===== src/rtl/stream_pacer.sv =====
// Valid/ready input buffered in a DEPTH-entry FIFO, drained as single-cycle
// enable_o strobes spaced by at least gap_i idle cycles.
module stream_pacer #(
  parameter int WIDTH = 8,
  parameter int DEPTH = 4,
  parameter int GAP_W = 4
) (
  input  logic                     clk_i,
  input  logic                     rst_i,
  input  logic                     flush_i,
  input  logic                     s_valid_i,
  output logic                     s_ready_o,
  input  logic [WIDTH-1:0]         s_data_i,
  input  logic [GAP_W-1:0]         gap_i,
  output logic                     enable_o,
  output logic [WIDTH-1:0]         data_o,
  output logic [$clog2(DEPTH):0]   level_o
);

  localparam int AW = $clog2(DEPTH);
  localparam logic [AW:0] FULL = (AW+1)'(DEPTH);

  typedef enum logic {IDLE, GAP} state_e;

  state_e            state_q, state_d;
  logic [WIDTH-1:0]  mem_q [DEPTH];
  logic [AW-1:0]     wr_ptr_q, rd_ptr_q;
  logic [AW:0]       count_q, count_d;
  logic [GAP_W-1:0]  cnt_q, cnt_d;
  logic              en_q, en_d;
  logic [WIDTH-1:0]  data_q, data_d;
  logic              push, pop;

  // Ready comes only from the registered count, so a same-cycle pop never frees a full slot.
  assign s_ready_o = (count_q != FULL);
  assign push      = s_valid_i && s_ready_o && !flush_i;

  always_comb begin
    state_d = state_q;
    cnt_d   = cnt_q;
    en_d    = 1'b0;
    data_d  = data_q;
    pop     = 1'b0;
    if (flush_i) begin
      state_d = IDLE;
      cnt_d   = '0;
    end else begin
      case (state_q)
        IDLE: begin
          if (count_q != '0) begin
            pop    = 1'b1;
            en_d   = 1'b1;
            data_d = mem_q[rd_ptr_q];
            cnt_d  = gap_i;
            if (gap_i != '0) state_d = GAP;
          end
        end
        GAP: begin
          cnt_d = cnt_q - GAP_W'(1);
          if (cnt_q == GAP_W'(1)) state_d = IDLE;
        end
        default: state_d = IDLE;
      endcase
    end
  end

  always_comb begin
    count_d = count_q;
    case ({push, pop})
      2'b10:   count_d = count_q + (AW+1)'(1);
      2'b01:   count_d = count_q - (AW+1)'(1);
      default: count_d = count_q;
    endcase
  end

  always_ff @(posedge clk_i) begin
    if (rst_i) begin
      state_q  <= IDLE;
      cnt_q    <= '0;
      en_q     <= 1'b0;
      data_q   <= '0;
      wr_ptr_q <= '0;
      rd_ptr_q <= '0;
      count_q  <= '0;
    end else begin
      state_q <= state_d;
      cnt_q   <= cnt_d;
      en_q    <= en_d;
      data_q  <= data_d;
      if (flush_i) begin
        wr_ptr_q <= '0;
        rd_ptr_q <= '0;
        count_q  <= '0;
      end else begin
        if (push) wr_ptr_q <= wr_ptr_q + AW'(1);
        if (pop)  rd_ptr_q <= rd_ptr_q + AW'(1);
        count_q <= count_d;
      end
    end
  end

  always_ff @(posedge clk_i) begin
    if (!rst_i && push) mem_q[wr_ptr_q] <= s_data_i;
  end

  assign enable_o = en_q;
  assign data_o   = data_q;
  assign level_o  = count_q;

endmodule


===== config.mk =====
export PLATFORM = ihp-sg13g2
export DESIGN_NAME = stream_pacer
export DESIGN_NICKNAME = d
export VERILOG_FILES = /design/src/rtl/stream_pacer.sv
export SDC_FILE = /design/constraint.sdc
export NUM_CORES = 1
export LEC_CHECK = 0
export ABC_AREA = 1
export BUFFER_PORTS_ARGS = -buffer_cell sg13g2_buf_1
export CAP_MARGIN = 10
export CORE_ASPECT_RATIO = 2
export CORE_MARGIN = 25
export CORE_UTILIZATION = 50
export DETAILED_ROUTE_END_ITERATION = 7
export PLACE_DENSITY = 0.71
export REMOVE_ABC_BUFFERS = 1
export SLEW_MARGIN = 15
export SYNTH_ARGS = -nofsm -noshare
export SYNTH_HDL_FRONTEND = slang
export SYNTH_SLANG_ARGS = --single-unit

===== constraint.sdc =====
create_clock -name clk_i -period 1 [get_ports clk_i]
set_clock_uncertainty 0.05 [all_clocks]
set_input_delay 0.2 -clock clk_i [delete_from_list [all_inputs] [get_ports clk_i]]
set_output_delay 0.2 -clock clk_i [all_outputs]
set_load 0.02 [all_outputs]

==> results of run 1 <==
-- worst max-delay path by stage --
| stage | start | end | slack (ps) | depth (start not counted) |
|---|---|---|---|---|
| finish | level_o[0] | mem_q[0][5] | -60 | 7 |
| global route | level_o[1] | level_o[2] | -150 | 8 |
| CTS | level_o[1] | level_o[2] | -50 | 9 |
| detailed placement | flush_i | mem_q[2][4] | -70 | 7 |
| global placement | flush_i | mem_q[2][3] | -40 | 7 |
| floorplan | level_o[0] | level_o[2] | -400 | 9 |
-- state kept, by name (all words and copies together), names as in the netlist --
register	flops
data_o	8
wr_ptr_q	2
level_o	3
mem_q	32
rd_ptr_q	2
state_q	1
enable_o	1
cnt_q	4
-- power groups by stage --
| stage | registers (mW) | clock network (mW) | logic [mW] |
|---|---|---|---|
| after floorplan | 3.19 | 0 | 0.217 |
| after global placement | 3.20 | 0 | 0.334 |
| after detailed placement | 3.20 | 0 | 0.343 |
| after CTS | 3.16 | 0.807 | 0.348 |
| after global routing | 3.17 | 0.880 | 0.406 |
| final | 3.16 | 0.787 | 0.356 |
-- repair_timing --
action	CTS	global route
endpoints found under the setup margin	34	50
pin swaps	5	5
setup buffers	2	6
hold endpoints to repair	0	0
gates resized for setup	3	12
hold buffers	0	0
-- final cells by class --
class,count,share of cell area (%)
Inverter,42,4.32
Clock inverter,3,0.288
Clock buffer,9,2.30
Sequential cell,53,45.8
Tie cell,53,6.78
Multi-Input combinational cell,183,28.7
Timing Repair Buffer,72,11.8
-- logic make-up after synthesis --
group                     after synthesis  share of synthesized area, %
and+or+nand+nor                        84                          14.9
AOI/OAI and AO/OA                      98                          19.5
xor gates and xnor gates                1                         0.312
DFF                                    53                          55.8
buffers and inverters                  55                          9.43
other                                   1                         0.156
-- cell usage in the layout, fill, tap and decap left out --
cell type	count
sg13g2_nor2_2	6
sg13g2_a221oi_1	1
sg13g2_nand2_1	38
sg13g2_nor3_2	1
sg13g2_o21ai_1	68
sg13g2_dfrbpq_1	51
sg13g2_nand2b_1	1
sg13g2_a22oi_1	3
sg13g2_a21oi_2	1
sg13g2_xnor2_1	1
sg13g2_buf_8	4
sg13g2_inv_2	3
sg13g2_inv_1	40
sg13g2_nand3_1	8
sg13g2_or4_1	1
sg13g2_inv_4	2
sg13g2_nor2_1	16
sg13g2_nand4_1	1
sg13g2_dfrbpq_2	2
sg13g2_nor2b_1	1
sg13g2_nor3_1	2
sg13g2_nand2_2	7
sg13g2_buf_1	53
sg13g2_nand3b_1	2
sg13g2_buf_2	5
sg13g2_buf_4	19
sg13g2_a21oi_1	25
sg13g2_tiehi	53
-- routing by layer --
layer	global-route usage (%)	part of all wire (%)	up-vias
Metal5	0	0	-
Metal4	0	3.0	0
Metal3	6.75	35	41
Metal2	15.8	62	940
Metal1	-	-	1195
-- critical path: stages, from the launching register on --
cell and delay, ps:
sg13g2_dfrbpq_1 200, sg13g2_nor2_2 60, sg13g2_nand2_2 40, sg13g2_nand2_2 80
sg13g2_nor2_1 100, sg13g2_nand3_1 160, sg13g2_buf_4 140, sg13g2_o21ai_1 90
-- stage by stage --
stage	utilization (%)	setup TNS (ps)	instance area [um2]
floorplan	-	-10840	4840
global placement	60.3	-425	5400
detailed placement	60.3	-996	5400
CTS	62.2	-682	5570
global route	63.4	-4880	5680
finish	63.4	-860	5680
==> results.toml, run 1 <==
[finish]
area_growth_syn_to_layout_pct = 21.9
final_cells = 415
final.fill_count = 484
drive_above_1_share_pct = 12.0
antenna-diode-count = 0
fin_nets = 430
register_area_um2 = 2600
multi_input_comb_area_um2 = 1630

[global_route]
grt-ovfl-total = 0
grt_first_pass_wirelength_mm = 13.0
number_of_antenna_violations_at_the_first_check_in_global_routing = 0
grt_usage_pct = 5.33
first_global_vias = 2127
largest_net_degree_at_the_start_of_global_routing = 9

[clocking]
cts_tree = "done"
clock-sinks = 53
worstSkewPairLatency_ps = 230
tritoncts.num_buffers = 9
cts.htree.levels = 3
clk_path_buf_depth = 2
clock_transition_at_the_registers_of_the_reported_paths_ps = 50
clk_root_buffer_cell = "sg13g2_buf_4"

[worst_setup_path]
reg2regPathDepth = 7
crit_required_ps = 1050
worst_setup_path_end_kind = "flip-flop"
timing.critical_path.from_type = "flip-flop"
worstReg2RegEnd = "mem_q[0][5]"
critical_path.reg2reg.startpoint = "level_o[0]"
critPathMaxFanout = 8
arrival_ps = 1110
r2r_slack_ps = -60
path_class = "reg -> reg"

[worst_hold_path]
worstHoldEndpoint = "mem_q[1][5]"
hold_path_class = "in -> reg"
min-delay-start = "s_data_i[5]"
timing.hold.worst_path_depth = 3

[floorplanning]
core-area_um2 = 8950
fp.dieArea_um2 = 22000
io_pins = 29
fp-row-count = 35
effective_utilization_at_floorplan_pct = 52.0
dieHeight_um = 186
floorplan.tapcells = 0
chipWidth_um = 118

[logic_synthesis]
syn_area_per_cell_um2 = 15.9
netlist-cell-type-count = 26
synth.yosys.seq_area_share_pct = 55.8
ys_top_cells_by_count = "sg13g2_o21ai_1, sg13g2_dfrbpq_1, sg13g2_nand2_1"
synth_area_leaders = "sg13g2_dfrbpq_1, sg13g2_o21ai_1, sg13g2_nand2_1, sg13g2_a21oi_1, sg13g2_inv_1"
synth_top_cell_by_area = "sg13g2_dfrbpq_1"
syn_inst = 292
synth_largest_type_area_fraction_pct = 55.8
synth_most_common_cell = "sg13g2_o21ai_1"
synth_warnings = 1
yosys_most_used_dff = "sg13g2_dfrbpq_1"
post_synth_instance_area_um2 = 4650
synth_register_bits = 53

[place]
gp_routability_congestion = 0.506
placement.setup.worst_slack_ps = -68.7
placed_cells = 395
dp.final_hpwl_mm = 6.55
i_o_buffers = 28

[power]
total_power_mw = 4.30
netSwitchingFraction_pct = 16.9
power_per_cell_area_nw_per_um2 = 758
power.net_switching_mw = 0.726
clock_power_share_pct = 18.3
p_comb_share_pct = 8.3
power.ir.vdd_worst_mv = 4.18
leakage_component_of_the_power_nw = 229
cell_internal_pwr_mw = 3.58
seq_power_share_pct = 73.4

[sta]
worstMarginPinSlew_ps = 190
slew_violations = 0
max_freq_mhz = 945
period_minus_slack_ps = 1060
hold_violations = 0
min_period_over_period_pct = 106
rsz0062_at_grt = "true"
setup_viol = 32
max_slew_margin_pct = 92.4
finalWorstSetupSlack_ps = -58.2
fanout_violations = 0
worst_hold_slack_ps = 141

[routing]
length_of_routed_wiring_on_metal2_mm = 5.02
vias = 2176
wl_per_cell_um = 19.7
drc = 0
drtPass1Iterations = 4
dr_wl_metal4_um = 247
final_wl_mm = 8.17
drt-initial-drc-count = 112
dr_wl_metal3_mm = 2.90
drtAntennaViolNets = 0
vias_per_cell = 5.24

[outcome]
violations = "setup timing"
status = "finished with violations"

[run]
drv_cap = 0
(Power assumes the default switching activity.)
==> inputs of run 2 (changes only) <==
CTS_BUF_LIST = sg13g2_buf_16   (was unset)
GPL_ROUTABILITY_DRIVEN = 1   (was unset)
PLACE_DENSITY = 0.69   (was 0.71)
clock period = 1.3 ns   (was 1 ns; I/O delays follow)
==> run 2 against run 1 <==
Net effect:
- the run now ends clean
- clock-buffer cell count is the same
- critical path depth up 1
- first-iteration DRC count rose by 40%
- register-to-register slack better by 210 ps
- worst setup slack improved by 210 ps
- non-clock buffer count down 13
- critical endpoint is now mem_q[0][3]
==> results.toml, run 2 (synthesis gave the netlist of run 1 again) <==
[worst_setup_path]
crit_required_ps = 1280
r2r_slack_ps = 150
worst_setup_path_end_kind = "flip-flop"
timing.critical_path.from_type = "flip-flop"
path_class = "reg -> reg"
worstReg2RegEnd = "mem_q[0][3]"
critPathMaxFanout = 8
worstSetupStartpoint = "level_o[0]"
worstSetupEndpoint = "mem_q[0][3]"
reg2regPathDepth = 8
arrival_ps = 1130
critical_path.reg2reg.startpoint = "level_o[0]"

[power]
total_power_mw = 4.17
seq_power_share_pct = 58.6
cell_internal_pwr_mw = 3.50
clock_power_share_pct = 35.3
p_comb_share_pct = 6.1
power.ir.vdd_worst_mv = 6.96
leakage_component_of_the_power_nw = 226
power_per_cell_area_nw_per_um2 = 730
power.net_switching_mw = 0.671
netSwitchingFraction_pct = 16.1

[outcome]
status = "completed"

[finish]
largest_reg_flops = 32
mostFrequentLayoutCell = "sg13g2_o21ai_1"
register_area_um2 = 2600
multi_input_comb_area_um2 = 1610
final.fill_count = 489
antenna-diode-count = 0
drive_above_1_share_pct = 7.96
layout.cells.most_common_list = "sg13g2_o21ai_1, sg13g2_dfrbpq_1, sg13g2_tiehi"
fin_nets = 417
area_growth_syn_to_layout_pct = 22.9
top_register = "mem_q"
finalCoreUtilization_pct = 63.9

[routing]
drtAntennaViolNets = 0
drc = 0
drtPass1Iterations = 4
wl_per_cell_um = 20.0
vias = 2109
vias_per_cell = 5.25
drt-initial-drc-count = 157
final_wl_mm = 8.03

[clocking]
cts.htree.levels = 3
clock-sinks = 53
clk_path_buf_depth = 2
cts_tree = "done"
clock_transition_at_the_registers_of_the_reported_paths_ps = 20
tritoncts.num_buffers = 9
clk_root_buffer_cell = "sg13g2_buf_16"
cts.hold.buffers_added = 0
worstSkewPairLatency_ps = 160

[floorplanning]
core-area_um2 = 8950
effective_utilization_at_floorplan_pct = 52.0
fp.dieArea_um2 = 22000
floorplan.tapcells = 0
io_pins = 29
chipWidth_um = 118
fp-row-count = 35
dieHeight_um = 186

[global_route]
number_of_antenna_violations_at_the_first_check_in_global_routing = 0
grt_first_pass_wirelength_mm = 12.8
grt-ovfl-total = 0
grt_usage_pct = 5.39
largest_net_degree_at_the_start_of_global_routing = 9
first_global_vias = 2117

[sta]
rsz0062_at_grt = "false"
worstMarginPinSlew_ps = 200
finalWorstSetupSlack_ps = 154
max_freq_mhz = 872
hold_violations = 0
min_period_over_period_pct = 88.2
setup_viol = 0
max_slew_margin_pct = 92.0
period_minus_slack_ps = 1150
fanout_violations = 0
worst_hold_slack_ps = 232
slew_violations = 0

[run]
drv_cap = 0

[place]
i_o_buffers = 28
placement.setup.worst_slack_ps = 95.9
gp_routability_congestion = 0.504
dp.final_hpwl_mm = 6.26

[worst_hold_path]
hold_path_class = "reg -> reg"
run 2: cell types whose count changed in the layout (fill, tap and decap cells not counted), moves of 2 or more:
cell | previous run | this run
sg13g2_buf_1 | 53 | 51
sg13g2_buf_16 | 0 | 9
sg13g2_buf_4 | 19 | 3
sg13g2_buf_8 | 4 | 0
sg13g2_dfrbpq_1 | 51 | 53
sg13g2_dfrbpq_2 | 2 | 0
sg13g2_nor2_1 | 16 | 18
sg13g2_nor2_2 | 6 | 4
run 2: worst min-delay path by stage:
stage	start	to	depth (start not counted)
6_report	data_o[3]	data_o[3]	2
5_1_grt	data_o[4]	data_o[4]	2
4_1_cts	data_o[3]	data_o[3]	2
3_5_place_dp	data_o[3]	data_o[3]	2
3_3_place_gp	data_o[6]	data_o[6]	2
2_1_floorplan	rd_ptr_q[1]	rd_ptr_q[1]	2
run 2: timing repair:
item,CTS,global route
endpoints found under the setup margin,0,14
gates resized for setup,0,3
setup buffers,0,7
run 2: power by group through the flow:
| stage | Combinational, mW | Clock [mW] | Sequential, mW |
|---|---|---|---|
| 2_1_floorplan | 0.167 | 0 | 2.46 |
| 3_3_place_gp | 0.245 | 0 | 2.46 |
| 3_5_place_dp | 0.251 | 0 | 2.46 |
| 4_1_cts | 0.252 | 1.50 | 2.45 |
| 5_1_grt | 0.294 | 1.56 | 2.46 |
| 6_report | 0.253 | 1.47 | 2.45 |
run 2: layout make-up:
type,instances,share of cell area [%]
Clock buffer,9,7.14
Clock inverter,3,0.286
Inverter,42,4.25
Multi-Input combinational cell,183,28.2
Sequential cell,53,45.4
Tie cell,53,6.73
Timing Repair Buffer,59,8.03
run 2: per-stage QoR:
stage          cell area (um2)  TNS (ps)  cells
6_report                  5720         0    402
4_1_cts                   5660         0    395
3_3_place_gp              5240         0    383
2_1_floorplan             4840      -163    331
5_1_grt                   5720         0    402
3_5_place_dp              5240         0    383
run 2: critical path, stage by stage, from the launching register on:
cell and delay, ps:
sg13g2_dfrbpq_1 230, sg13g2_nor2_2 100, sg13g2_nand2_2 50, sg13g2_nand2_2 90
sg13g2_nor2_1 100, sg13g2_nand3_1 90, sg13g2_buf_4 120, sg13g2_buf_2 110
sg13g2_o21ai_1 90
run 2: per-layer routing:
layer | global-route usage [%] | wire (um) | share of wire [%] | vias to the layer above
Metal1 | - | - | - | 1169
Metal2 | 15.0 | 4680 | 58 | 912
Metal3 | 7.52 | 3200 | 40 | 28
Metal4 | 0 | 147 | 1.8 | 0
Metal5 | 0 | 0 | 0 | -
